## config.mk

```make
export PLATFORM = ihp-sg13g2
export DESIGN_NAME = br_resolve_queue_flat
export DESIGN_NICKNAME = d
export VERILOG_FILES = /design/src/rtl/br_resolve_queue_pkg.sv /design/src/rtl/br_resolve_queue_if.sv /design/src/rtl/br_resolve_queue_fifo.sv /design/src/rtl/br_resolve_queue.sv /design/src/flat_wrapper.sv
export SDC_FILE = /design/constraint.sdc
export NUM_CORES = 1
export LEC_CHECK = 0
export BUFFER_PORTS_ARGS = -buffer_cell sg13g2_buf_2
export CAP_MARGIN = 20
export CORE_UTILIZATION = 61
export CTS_BUF_LIST = sg13g2_buf_4 sg13g2_buf_8
export CTS_CLUSTER_DIAMETER = 80
export DETAILED_ROUTE_END_ITERATION = 8
export PLACE_DENSITY = 0.83
export SLEW_MARGIN = 25
export SYNTH_ARGS = -nofsm -noshare
export SYNTH_HDL_FRONTEND = slang
export SYNTH_SLANG_ARGS = --single-unit
```

## constraint.sdc

```tcl
create_clock -name clk_i -period 1.6 [get_ports clk_i]
set_input_delay 0.24 -clock clk_i [delete_from_list [all_inputs] [get_ports clk_i]]
set_output_delay 0.24 -clock clk_i [all_outputs]
set_load 0.02 [all_outputs]
```

## src/rtl/br_resolve_queue_pkg.sv

```systemverilog
// Shared types for the branch resolve queue: in-flight branch record and predictor update beat.
package br_resolve_queue_pkg;

  localparam int DEFAULT_IDX_W = 32;
  localparam int DEFAULT_DEPTH = 8;

  typedef struct packed {
    logic [DEFAULT_IDX_W-1:0] idx;
    logic                     pred;
  } inflight_t;

  typedef struct packed {
    logic                     en;
    logic                     taken;
    logic                     correct;
    logic [DEFAULT_IDX_W-1:0] idx;
  } bp_update_t;

endpackage

```

## src/rtl/br_resolve_queue_if.sv

```systemverilog
// Fetch/resolve stimulus side and predictor update side of the branch resolve queue.
interface br_resolve_queue_if #(
  parameter int DEPTH = 8,
  parameter int IDX_W = 32
);
  localparam int CNT_W = $clog2(DEPTH) + 1;

  logic             fetch_valid_i;
  logic [IDX_W-1:0] fetch_idx_i;
  logic             pred_i;
  logic             fetch_ready_o;
  logic             resolve_valid_i;
  logic             resolve_taken_i;
  logic             flush_i;
  logic [IDX_W-1:0] idx_o;
  logic             update_en_o;
  logic             br_result_o;
  logic             correct_o;
  logic             mispredict_o;
  logic [CNT_W-1:0] count_o;
  logic             err_o;

  modport master (
    output fetch_valid_i, fetch_idx_i, pred_i, resolve_valid_i, resolve_taken_i, flush_i,
    input  fetch_ready_o, idx_o, update_en_o, br_result_o, correct_o, mispredict_o,
           count_o, err_o
  );

  modport slave (
    input  fetch_valid_i, fetch_idx_i, pred_i, resolve_valid_i, resolve_taken_i, flush_i,
    output fetch_ready_o, idx_o, update_en_o, br_result_o, correct_o, mispredict_o,
           count_o, err_o
  );

endinterface

```

## src/rtl/br_resolve_queue_fifo.sv

```systemverilog
// In-order storage for in-flight branches; callers pre-qualify push/pop against full/empty.
module br_resolve_queue_fifo
  import br_resolve_queue_pkg::*;
#(
  parameter int DEPTH = DEFAULT_DEPTH
) (
  input  logic                       clk_i,
  input  logic                       rst_i,
  input  logic                       flush_i,
  input  logic                       push_i,
  input  logic                       pop_i,
  input  inflight_t                  wr_data_i,
  output inflight_t                  rd_data_o,
  output logic [$clog2(DEPTH):0]     count_o,
  output logic                       full_o,
  output logic                       empty_o
);

  localparam int PTR_W = $clog2(DEPTH);
  localparam int CNT_W = PTR_W + 1;

  inflight_t        mem [DEPTH];
  logic [PTR_W-1:0] wr_ptr;
  logic [PTR_W-1:0] rd_ptr;
  logic [CNT_W-1:0] count;

  // Pointers wrap naturally since DEPTH is a power of two; occupancy lives in its own register.
  always_ff @(posedge clk_i) begin
    if (rst_i || flush_i) begin
      wr_ptr <= '0;
      rd_ptr <= '0;
      count  <= '0;
    end else begin
      if (push_i) wr_ptr <= wr_ptr + 1'b1;
      if (pop_i)  rd_ptr <= rd_ptr + 1'b1;
      case ({push_i, pop_i})
        2'b10:   count <= count + 1'b1;
        2'b01:   count <= count - 1'b1;
        default: count <= count;
      endcase
    end
  end

  always_ff @(posedge clk_i) begin
    if (push_i) mem[wr_ptr] <= wr_data_i;
  end

  assign rd_data_o = mem[rd_ptr];
  assign count_o   = count;
  assign full_o    = (count == CNT_W'(DEPTH));
  assign empty_o   = (count == '0);

endmodule

```

## src/rtl/br_resolve_queue.sv

```systemverilog
// Holds fetched branches until they resolve, then issues one registered update beat to the predictor.
module br_resolve_queue
  import br_resolve_queue_pkg::*;
#(
  parameter int DEPTH = DEFAULT_DEPTH,
  parameter int IDX_W = DEFAULT_IDX_W
) (
  input logic               clk_i,
  input logic               rst_i,
  br_resolve_queue_if.slave bus
);

  localparam int CNT_W = $clog2(DEPTH) + 1;

  inflight_t        wr_entry;
  inflight_t        rd_entry;
  logic [CNT_W-1:0] count;
  logic             full;
  logic             empty;
  logic             push;
  logic             pop;
  bp_update_t       upd;
  logic             err;

  // Flush kills both sides of the handshake in the same cycle; nothing bypasses an empty queue.
  assign push = bus.fetch_valid_i & ~full & ~bus.flush_i;
  assign pop  = bus.resolve_valid_i & ~empty & ~bus.flush_i;

  assign wr_entry.idx  = bus.fetch_idx_i;
  assign wr_entry.pred = bus.pred_i;

  br_resolve_queue_fifo #(
    .DEPTH (DEPTH)
  ) u_fifo (
    .clk_i     (clk_i),
    .rst_i     (rst_i),
    .flush_i   (bus.flush_i),
    .push_i    (push),
    .pop_i     (pop),
    .wr_data_i (wr_entry),
    .rd_data_o (rd_entry),
    .count_o   (count),
    .full_o    (full),
    .empty_o   (empty)
  );

  // Beat payload is held between pops so the predictor sees stable idx/result lines.
  always_ff @(posedge clk_i) begin
    if (rst_i) begin
      upd <= '0;
      err <= 1'b0;
    end else begin
      upd.en <= pop;
      if (pop) begin
        upd.idx     <= rd_entry.idx;
        upd.taken   <= bus.resolve_taken_i;
        upd.correct <= (rd_entry.pred == bus.resolve_taken_i);
      end
      if (bus.resolve_valid_i && empty) err <= 1'b1;
    end
  end

  assign bus.fetch_ready_o = ~full;
  assign bus.count_o       = count;
  assign bus.update_en_o   = upd.en;
  assign bus.idx_o         = upd.idx;
  assign bus.br_result_o   = upd.taken;
  assign bus.correct_o     = upd.correct;
  assign bus.mispredict_o  = upd.en & ~upd.correct;
  assign bus.err_o         = err;

endmodule

```

## src/flat_wrapper.sv

```systemverilog
// flat-port wrapper written by rule: the top's interface ports become plain ports
module br_resolve_queue_flat import br_resolve_queue_pkg::*;
#(
  parameter int DEPTH = DEFAULT_DEPTH,
  parameter int IDX_W = DEFAULT_IDX_W
)
  (clk_i, rst_i, bus_fetch_valid_i, bus_fetch_idx_i, bus_pred_i, bus_resolve_valid_i, bus_resolve_taken_i, bus_flush_i, bus_fetch_ready_o, bus_idx_o, bus_update_en_o, bus_br_result_o, bus_correct_o, bus_mispredict_o, bus_count_o, bus_err_o);
  br_resolve_queue_if #(.DEPTH(DEPTH), .IDX_W(IDX_W)) bus_i ();
  input logic clk_i;
  input logic rst_i;
  input wire logic [$bits(bus_i.fetch_valid_i)-1:0] bus_fetch_valid_i;
  input wire logic [$bits(bus_i.fetch_idx_i)-1:0] bus_fetch_idx_i;
  input wire logic [$bits(bus_i.pred_i)-1:0] bus_pred_i;
  input wire logic [$bits(bus_i.resolve_valid_i)-1:0] bus_resolve_valid_i;
  input wire logic [$bits(bus_i.resolve_taken_i)-1:0] bus_resolve_taken_i;
  input wire logic [$bits(bus_i.flush_i)-1:0] bus_flush_i;
  output wire logic [$bits(bus_i.fetch_ready_o)-1:0] bus_fetch_ready_o;
  output wire logic [$bits(bus_i.idx_o)-1:0] bus_idx_o;
  output wire logic [$bits(bus_i.update_en_o)-1:0] bus_update_en_o;
  output wire logic [$bits(bus_i.br_result_o)-1:0] bus_br_result_o;
  output wire logic [$bits(bus_i.correct_o)-1:0] bus_correct_o;
  output wire logic [$bits(bus_i.mispredict_o)-1:0] bus_mispredict_o;
  output wire logic [$bits(bus_i.count_o)-1:0] bus_count_o;
  output wire logic [$bits(bus_i.err_o)-1:0] bus_err_o;
  assign bus_i.fetch_valid_i = bus_fetch_valid_i;
  assign bus_i.fetch_idx_i = bus_fetch_idx_i;
  assign bus_i.pred_i = bus_pred_i;
  assign bus_i.resolve_valid_i = bus_resolve_valid_i;
  assign bus_i.resolve_taken_i = bus_resolve_taken_i;
  assign bus_i.flush_i = bus_flush_i;
  assign bus_fetch_ready_o = bus_i.fetch_ready_o;
  assign bus_idx_o = bus_i.idx_o;
  assign bus_update_en_o = bus_i.update_en_o;
  assign bus_br_result_o = bus_i.br_result_o;
  assign bus_correct_o = bus_i.correct_o;
  assign bus_mispredict_o = bus_i.mispredict_o;
  assign bus_count_o = bus_i.count_o;
  assign bus_err_o = bus_i.err_o;
  br_resolve_queue #(.DEPTH(DEPTH), .IDX_W(IDX_W)) u_core (.clk_i(clk_i), .rst_i(rst_i), .bus(bus_i));
endmodule
```

==> results of run 1 <==
per-stage QoR:
| stage | cells | cell area, um2 | setup slack, ns |
|---|---|---|---|
| global placement | 1380 | 28900 | 0.176 |
| floorplan | 1294 | 28700 | 0.209 |
| CTS | 1432 | 30100 | 0.105 |
| global route | 1432 | 30100 | 0.00835 |
| finish | 1432 | 30100 | 0.121 |
| detailed placement | 1380 | 28900 | 0.117 |
cells in the mapped netlist (7+ instances only):
master | number | area [um2]
a21oi_1 | 56 | 508
dfrbpq_1 | 313 | 15300
nor2_1 | 16 | 116
nor2b_1 | 25 | 227
mux2_1 | 267 | 4840
o21ai_1 | 37 | 336
mux4_1 | 66 | 2510
buf_8 | 22 | 519
nand2b_1 | 23 | 209
buf_4 | 8 | 116
buf_1 | 57 | 414
nor3_1 | 7 | 63.5
nand2_1 | 10 | 72.6
inv_1 | 10 | 54.4
buf_16 | 9 | 408
buf_2 | 16 | 145
a22oi_1 | 9 | 97.6
worst max-delay path by stage:
stage	endpoint	startpoint
2_1_floorplan	u_core.u_fifo.mem[0][0]	u_core.u_fifo.count_o[1]
3_3_place_gp	u_core.u_fifo.mem[5][17]	u_core.u_fifo.count_o[0]
3_5_place_dp	u_core.u_fifo.mem[5][21]	u_core.u_fifo.count_o[0]
4_1_cts	u_core.u_fifo.mem[5][21]	u_core.u_fifo.count_o[0]
5_1_grt	u_core.u_fifo.mem[0][17]	u_core.u_fifo.count_o[0]
6_report	u_core.u_fifo.mem[5][24]	u_core.u_fifo.count_o[0]
power groups by stage:
stage | Clock, uW | Sequential [uW] | Combinational [uW]
floorplan | 0 | 11400 | 828
global placement | 0 | 11400 | 973
finish | 4170 | 11400 | 1010
detailed placement | 0 | 11500 | 995
CTS | 4220 | 11400 | 1000
global route | 4480 | 11400 | 1110
cell type report:
type / count / area share
flip-flops and latches: 313 / 0.509
tie cells: 313 / 0.0755
clock inverters: 2 / 0.000482
repair buffers: 198 / 0.0617
multi-input cells: 546 / 0.312
clock buffers: 50 / 0.0392
inverters: 10 / 0.00181
cells by family (layout without fill, tap and decap cells):
kind of cell / count (synthesis) / after routing
other: 1 / 313
buffers and inverters: 122 / 260
multiplexers: 333 / 333
flip-flops: 313 / 313
AO/OA/AOI/OAI: 105 / 105
AND/OR/NAND/NOR: 101 / 101
XOR/XNOR: 7 / 7
layer usage:
layer   share of wire  wire [um]  vias up  global-route usage
Metal5              0          0        -                   0
Metal4          0.012        493        0            0.000813
Metal3           0.44      18400       89               0.150
Metal2           0.55      22900     3792               0.232
Metal1              -          -     4450                   -
state kept, by name, summed over array words and instances (netlist names), named ones only:
name and cells:
u_core.bus.br_result_o 1, u_core.bus.correct_o 1, u_core.bus.err_o 1, u_core.bus.idx_o 32, u_core.bus.update_en_o 1, u_core.u_fifo.count_o 4, u_core.u_fifo.mem 264, u_core.u_fifo.rd_ptr 3
u_core.u_fifo.wr_ptr 3
worst register-to-register path, stage delays in order, from the launching register on:
cell and delay [ns]:
dfrbpq_1 0.23, nand2b_1 0.11, o21ai_1 0.13, nor2_2 0.14, nand4_1 0.22, buf_1 0.21
buf_2 0.17, mux2_1 0.15
cells in the final DEF (no fill, tap or decap), types with 2 or more instances in the layout:
master    instances
dfrbpq_1        313
a221oi_1          3
inv_2             2
buf_1            61
or2_1             2
a22oi_1           9
nor4_1            3
mux4_1           66
buf_8            58
nand3_1           3
nor2b_1          25
a21oi_1          56
o21ai_1          37
mux2_1          267
xor2_1            3
nor4_2            4
inv_1            10
nor2_1           16
buf_2           119
nor3_1            7
tiehi           313
nand2_1          10
xnor2_1           4
buf_4            10
nand2b_1         23
nand4_1           4
==> flow_metrics.tcl, run 1 <==
set metrics [dict create \
    drtAntennaViolNets 0 \
    clk_pin_slew_ns 0.03 \
    p_clk_frac 0.252 \
    grt_pass1_wl_mm 65.1 \
    power.internal_uw 14100 \
    synth.mux.area_fraction 0.279 \
    grt_max_degree 9 \
    power_frac_comb 0.061 \
    synth_simple_gate_area_share 0.0358 \
    worstHoldPathCells 3 \
    worstSetupPathType "reg2reg" \
    core-area_mm2 0.0423 \
    clock_sinks 313 \
    hold_path.class "in2reg" \
    layout-drive-gt1-share 0.136 \
    row_count 54 \
    die_w_um 243 \
    cts_resized 0 \
    drv_cap 0 \
    ys.flop_type "dfrbpq_1" \
    cp.depth 7 \
    htree_levels 3 \
    cts_hold_buf 0 \
    synth_seq_cells 313 \
    synthXorXnorAreaFrac 0.00385 \
    first_global_vias 9242 \
    fmax_ghz 0.676 \
    ff_latch_area_mm2 0.0153 \
    worstReg2RegEnd "u_core.u_fifo.mem[5][24]" \
    antenna_found_initial 0 \
    reg2regPathDepth 7 \
    nFillCells 1707 \
    crit_family "simple AND/OR/NAND/NOR gates" \
    switching_share 0.148 \
    nets 1470 \
    drv_fanout 0 \
    tns_ns 0 \
    route.detailed.drc 0 \
    synth_comb_area_leader "multiplexers" \
    ys_warn_count 1 \
    crit_chain "nand2b_1 -> o21ai_1 -> nor2_2 -> nand4_1 -> buf_1 -> buf_2 -> mux2_1" \
    holdCritStartpoint "bus_resolve_taken_i" \
    hold_ws_ns 0.158 \
    portBuffers 80 \
    tightest_slew_ns 0.340 \
    finalHoldViolCount 0 \
    synth_area_mm2 0.0264 \
    antenna_cells 0 \
    routed_wl_mm 41.8 \
    numCtsBuffers 49 \
    synth-seq-area-share 0.581 \
    crit_required_ns 1.76 \
    multi_input_area_mm2 0.00939 \
    clkLatencyLatePin_ns 0.28 \
    drt_first_pass_iters 4 \
    die_h_um 243 \
    grt_use_total 0.0939 \
    vias 8331 \
    nWellTaps 0 \
    fin_total_pwr_uw 16500 \
    io_pins 81 \
    vdd_drop_max_uv 8100 \
    slowest_delay_ns 0.23 \
    period_share 0.924 \
    crit_buf_inv 2 \
    cpMaxStageDelayCell "dfrbpq_1" \
    finalSetupViolCount 0 \
    timing.slew.headroom 0.864 \
    hold_end "u_core.bus.br_result_o" \
    synth-compound-area-share 0.0373 \
    cellLeakagePower_uw 0.970 \
    cts_buffer_depth 3 \
    rrSetupSlack_ns 0.12 \
    cts_tree "built" \
    drt_iter0_drc 345 \
    gp_congestion 0.473 \
    postSynthAreaPerCell_um2 26.9 \
    critPathArrivalTime_ns 1.64 \
    initial_core_util 0.623 \
    grt-ovfl-total 0 \
    p_switching_uw 2450 \
    cts_setup_buffers 0 \
    synthCells 982 \
    p_seq_frac 0.687 \
    period_needed_ns 1.48 \
    clockRootBuffer "buf_8" \
    synth.distinct_cells 30 \
    syn2layout_area_growth_pct 14.1 \
    detail_route.wl_per_cell_um 29.2 \
    critPathCaptureType "flop" \
    power.density_mw_per_mm2 550 \
    dpl.hpwl_mm 31.5 \
    critPathMaxFanout 7 \
    rsz0062_at_grt "false" \
    outcome "finished clean" \
    fin_util 0.711 \
    start_kind "flop" \
    clock_skew_ns 0.00725 \
    vias_per_cell 5.82 \
    die_area_mm2 0.0590 \
    finalMaxSlewViolations 0 \
    r2r_start "u_core.u_fifo.count_o[0]" \
]
No activity file was read; power rests on OpenSTA's default activity.
==> inputs of run 2 (changes only) <==
--- a/config.mk
+++ b/config.mk
@@ -12,6 +12,7 @@
 export CTS_CLUSTER_DIAMETER = 80
 export DETAILED_ROUTE_END_ITERATION = 8
 export PLACE_DENSITY = 0.83
+export SETUP_SLACK_MARGIN = 0.2
 export SLEW_MARGIN = 25
 export SYNTH_ARGS = -nofsm -noshare
 export SYNTH_HDL_FRONTEND = slang
==> run 2 against run 1 <==
Against the previous run: global-route usage hardly changed; cell count rose by 1.2%; clock skew up 0.00091 ns; sequential share of layout area fell by 0.96 points; worst hold slack gained 0.00057 ns; clock-buffer cell count did not move; maximum frequency increased by 5.6%; power up 0.19%; flip-flop and latch count did not move; sequential power about the same; largest cell class unchanged; largest power group unchanged; highest routed layer unchanged.
==> flow_metrics.tcl, run 2 (same netlist as run 1, synthesis figures left out) <==
set metrics [dict create \
    grt-ovfl-total 0 \
    cts_tree "built" \
    timing.slew.headroom 0.864 \
    nets 1487 \
    first_global_vias 9242 \
    drv_fanout 0 \
    die_w_um 243 \
    critPathArrivalTime_ns 1.56 \
    rsz0062_at_grt "true" \
    initial_core_util 0.623 \
    htree_levels 3 \
    hold_end "u_core.bus.br_result_o" \
    routed_wl_mm 42.6 \
    crit_buf_inv 3 \
    fmax_ghz 0.714 \
    die_h_um 243 \
    outcome "finished clean" \
    nFillCells 1644 \
    hold_path.class "in2reg" \
    critPathMaxFanout 8 \
    critPathCaptureType "flop" \
    grt_max_degree 9 \
    holdCritStartpoint "bus_resolve_taken_i" \
    design_area_mm2 0.0307 \
    tightest_slew_ns 0.341 \
    drt_first_pass_iters 6 \
    core-area_mm2 0.0423 \
    cts_hold_buf 0 \
    worstSetupPathType "reg2reg" \
    layout_common_cells "tiehi (313), dfrbpq_1 (312), mux2_1 (267)" \
    power.density_mw_per_mm2 540 \
    final_common_cell "tiehi" \
    route.detailed.drc 0 \
    reg2regPathDepth 8 \
    start_kind "flop" \
    slowest_delay_ns 0.21 \
    drtAntennaViolNets 0 \
    clk_pin_slew_ns 0.04 \
    r2r_start "u_core.u_fifo.count_o[0]" \
    vdd_drop_max_uv 7910 \
    drt_iter0_drc 335 \
    routed-wl-metal4_um 458 \
    cp.depth 8 \
    finalMaxSlewViolations 0 \
    worstHoldPathCells 3 \
    drv_cap 0 \
    largest_reg_flops 264 \
    gp_congestion 0.473 \
    syn2layout_area_growth_pct 16.3 \
    grt_use_total 0.0940 \
    portBuffers 80 \
    grt_pass1_wl_mm 65.2 \
    worstReg2RegEnd "u_core.u_fifo.mem[2][22]" \
    crit_chain "nand2b_1 -> o21ai_1 -> nand2b_2 -> buf_1 -> nor4_2 -> buf_8 -> buf_8 -> mux2_1" \
    placed_area_mm2 0.0289 \
    cpMaxStageDelayCell "dfrbpq_2" \
    clock_sinks 313 \
    wl_metal3_mm 18.5 \
    path_common_cell "buf_8" \
    detail_route.wl_per_cell_um 29.4 \
    numCtsBuffers 49 \
    die_area_mm2 0.0590 \
    drt-metal2-wl_mm 23.6 \
    crit_family "simple AND/OR/NAND/NOR gates" \
    clockRootBuffer "buf_8" \
    tns_ns 0 \
    dpl.hpwl_mm 31.5 \
    vias_per_cell 5.81 \
    vias 8419 \
    finalSetupViolCount 0 \
    rrSetupSlack_ns 0.20 \
    finalHoldViolCount 0 \
    row_count 54 \
    crit_required_ns 1.76 \
    nWellTaps 0 \
    cts_buffer_depth 3 \
    layout-drive-gt1-share 0.148 \
    period_needed_ns 1.40 \
    top_register "u_core.u_fifo.mem" \
    antenna_cells 0 \
    period_share 0.875 \
    antenna_found_initial 0 \
    io_pins 81 \
    clock_skew_ns 0.00816 \
    cellLeakagePower_uw 0.956 \
    clkLatencyLatePin_ns 0.29 \
]
-- run 2: final cells by class --
cell class                 instances  area (um2)  share of cell area
tie                              313        2270              0.0740
inverter                          10        54.4             0.00177
clock buffer                      50        1180              0.0384
clock inverter                     2        14.5            0.000473
multi-input combinational        546        9400               0.306
timing repair buffer             215        2420              0.0790
sequential                       313       15300               0.500
-- run 2: worst max path at each step --
stage                              from                       end  slack (ns)
2_1_floorplan  u_core.u_fifo.count_o[1]   u_core.u_fifo.mem[0][0]        0.21
3_3_place_gp   u_core.u_fifo.count_o[0]  u_core.u_fifo.mem[5][17]        0.18
3_5_place_dp   u_core.u_fifo.count_o[0]  u_core.u_fifo.mem[5][21]        0.12
4_1_cts        u_core.u_fifo.count_o[0]  u_core.u_fifo.mem[6][19]        0.20
5_1_grt        u_core.u_fifo.count_o[2]  u_core.u_fifo.mem[5][12]        0.10
6_report       u_core.u_fifo.count_o[0]  u_core.u_fifo.mem[2][22]        0.20
-- run 2: routing by layer --
layer,vias to the layer above,track usage,share of wire
Metal1,4486,-,-
Metal2,3855,0.233,0.55
Metal3,78,0.151,0.44
Metal4,0,0.000813,0.011
Metal5,-,0,0
-- run 2: worst reg2reg max path: stages (launching register included) --
cell and delay, ns:
dfrbpq_2 0.21, nand2b_1 0.09, o21ai_1 0.13, nand2b_2 0.20, buf_1 0.10, nor4_2 0.13, buf_8 0.15, buf_8 0.11
mux2_1 0.17
-- run 2: timing repair --
action | in CTS | in global routing
setup buffers | 2 | 15
pin swaps | 3 | 3
endpoints found under the setup margin | 192 | 245
resized for setup | 15 | 44
-- run 2: per-stage QoR --
| step | power (uW) | hold slack [ns] | cells | setup WS, ns | utilization |
|---|---|---|---|---|---|
| 2_1_floorplan | 12200 | 0.278 | 1294 | 0.209 | - |
| 3_3_place_gp | 12400 | 0.289 | 1380 | 0.176 | 0.683 |
| 3_5_place_dp | 12500 | 0.290 | 1380 | 0.117 | 0.683 |
| 4_1_cts | 16600 | 0.136 | 1434 | 0.196 | 0.713 |
| 5_1_grt | 17000 | 0.135 | 1449 | 0.104 | 0.725 |
| 6_report | 16600 | 0.159 | 1449 | 0.200 | 0.725 |
-- run 2: where the power goes --
group | switching (uW) | internal [uW]
registers | 171 | 11200
clock network | 1880 | 2310
logic | 422 | 606
==> inputs of run 3 (changes only) <==
--- a/config.mk
+++ b/config.mk
@@ -7,11 +7,11 @@
 export LEC_CHECK = 0
 export BUFFER_PORTS_ARGS = -buffer_cell sg13g2_buf_2
 export CAP_MARGIN = 20
-export CORE_UTILIZATION = 61
+export CORE_UTILIZATION = 55
 export CTS_BUF_LIST = sg13g2_buf_4 sg13g2_buf_8
 export CTS_CLUSTER_DIAMETER = 80
 export DETAILED_ROUTE_END_ITERATION = 8
-export PLACE_DENSITY = 0.83
+export PLACE_DENSITY = 0.79
 export SETUP_SLACK_MARGIN = 0.2
 export SLEW_MARGIN = 25
 export SYNTH_ARGS = -nofsm -noshare
==> constraint.sdc (replaced) <==
create_clock -name clk_i -period 1.2 [get_ports clk_i]
set_input_delay 0.18 -clock clk_i [delete_from_list [all_inputs] [get_ports clk_i]]
set_output_delay 0.18 -clock clk_i [all_outputs]
set_load 0.02 [all_outputs]
==> run 3 against run 2 <==
Against the previous run: the run now ends with setup timing unresolved; cell count is 3.2% higher; critical path depth stayed put; combinational power increased by 42%; sequential power increased by 32%; register-to-register slack worse by 0.44 ns; worst setup slack got worse by 0.44 ns; cell area rose by 6.7%; sequential share of layout area fell by 3.1 points; largest cell class unchanged; largest power group unchanged; highest routed layer unchanged.
==> flow_metrics.tcl, run 3 (same netlist as run 1, synthesis figures left out) <==
set metrics [dict create \
    outcome "complete, but fails checks" \
    violations "setup timing" \
    finalMaxSlewViolations 0 \
    drt_iter0_drc 398 \
    routed_wl_mm 45.0 \
    crit_required_ns 1.36 \
    layout_common_cells "tiehi (313), dfrbpq_1 (309), mux2_1 (267)" \
    clkLatencyLatePin_ns 0.29 \
    worstSetupPathType "reg2reg" \
    initial_core_util 0.561 \
    period_share 1.20 \
    grt_pass1_wl_mm 68.3 \
    vias 8641 \
    critPathMaxFanout 6 \
    vias_per_cell 5.78 \
    grt_use_total 0.0902 \
    syn2layout_area_growth_pct 24.0 \
    numCtsBuffers 49 \
    core-area_mm2 0.0471 \
    gp_congestion 0.474 \
    vdd_drop_max_uv 9110 \
    clock_sinks 313 \
    cts_hold_buf 0 \
    nFillCells 1851 \
    dpl.hpwl_mm 31.8 \
    die_w_um 254 \
    hold_path.class "in2reg" \
    drv_cap 0 \
    route.detailed.drc 0 \
    antenna_cells 0 \
    hold_ws_ns 0.0718 \
    finalSetupViolCount 268 \
    cts_buffer_depth 3 \
    grt-ovfl-total 0 \
    worst_slack_ns -0.240 \
    nets 1534 \
    portBuffers 80 \
    drt_first_pass_iters 4 \
    fmax_ghz 0.694 \
    largest_reg_flops 264 \
    placed_cells 1395 \
    io_pins 81 \
    top_register "u_core.u_fifo.mem" \
    fin_cells 1495 \
    finalHoldViolCount 0 \
    clock_skew_ns 0.0109 \
    tightest_slew_ns 0.264 \
    rsz0062_at_grt "true" \
    antenna_found_initial 0 \
    period_needed_ns 1.44 \
    ff_latch_area_mm2 0.0153 \
    cts_tree "built" \
    nWellTaps 0 \
    final_common_cell "tiehi" \
    fin_util 0.696 \
    timing.slew.headroom 0.895 \
    clockRootBuffer "buf_8" \
    drtAntennaViolNets 0 \
    layout-drive-gt1-share 0.187 \
    start_kind "flop" \
    multi_input_area_mm2 0.00943 \
    critPathArrivalTime_ns 1.60 \
    critPathCaptureType "flop" \
    clk_pin_slew_ns 0.03 \
    cellLeakagePower_uw 1.18 \
    row_count 57 \
    first_global_vias 9316 \
    drv_fanout 0 \
    power.density_mw_per_mm2 677 \
    die_area_mm2 0.0645 \
    detail_route.wl_per_cell_um 30.1 \
    htree_levels 3 \
    grt_max_degree 9 \
    die_h_um 254 \
]
==> run 3: cell types whose count changed in the layout (fill, tap and decap cells not counted), sizes merged <==
cell / previous run / this run
buf: 265 / 311
==> run 3: per-layer routing <==
layer,track usage,vias to the layer above,wire length (um)
Metal5,0,-,0
Metal4,0.000939,0,1060
Metal3,0.140,136,19000
Metal2,0.228,3924,24900
Metal1,-,4581,-
==> run 3: area by class of cell <==
type / instances / area share
flip-flops and latches: 313 / 0.469
multi-input cells: 546 / 0.288
repair buffers: 262 / 0.136
tie cells: 313 / 0.0694
clock buffers: 49 / 0.0353
inverters: 10 / 0.00172
clock inverters: 2 / 0.000554
==> run 3: where the power goes <==
part | switching [uW] | internal, uW
registers | 231 | 14900
clock network | 2520 | 3020
logic | 593 | 866
==> run 3: path summary, 6_finish.rpt <==
kind                       startpoint                       to  slack [ns]  depth (start not counted)
max          u_core.u_fifo.count_o[0]  u_core.u_fifo.mem[6][7]       -0.24                          8
min               bus_resolve_taken_i   u_core.bus.br_result_o        0.07                          3
max reg2reg  u_core.u_fifo.count_o[0]  u_core.u_fifo.mem[6][7]       -0.24                          8
min reg2reg    u_core.bus.br_result_o   u_core.bus.br_result_o        0.30                          2
==> run 3: metrics by stage <==
stage | setup slack (ns) | power [uW] | setup TNS, ns | instance area [um2]
after floorplan | -0.143 | 16300 | -24.96 | 29000
after global placement | -0.103 | 16600 | -7.66 | 29800
after detailed placement | -0.140 | 16700 | -15.20 | 29800
after CTS | -0.115 | 22100 | -19.28 | 32300
after global routing | -0.323 | 22700 | -65.93 | 32700
final | -0.240 | 22200 | -41.27 | 32700
==> run 3: worst max-delay path, cell delays in order, from the launching register on <==
cell	delay (ns)
dfrbpq_1	0.18
nand2b_1	0.08
o21ai_1	0.12
nand2b_2	0.20
nor4_2	0.24
buf_2	0.15
buf_8	0.10
buf_16	0.08
mux2_1	0.16
==> run 3: repair_timing <==
action                                  in CTS  in global routing
pin swaps                                    4                  4
endpoints found under the setup margin     310                314
resized for setup                           85                 39
setup buffers                               38                 11
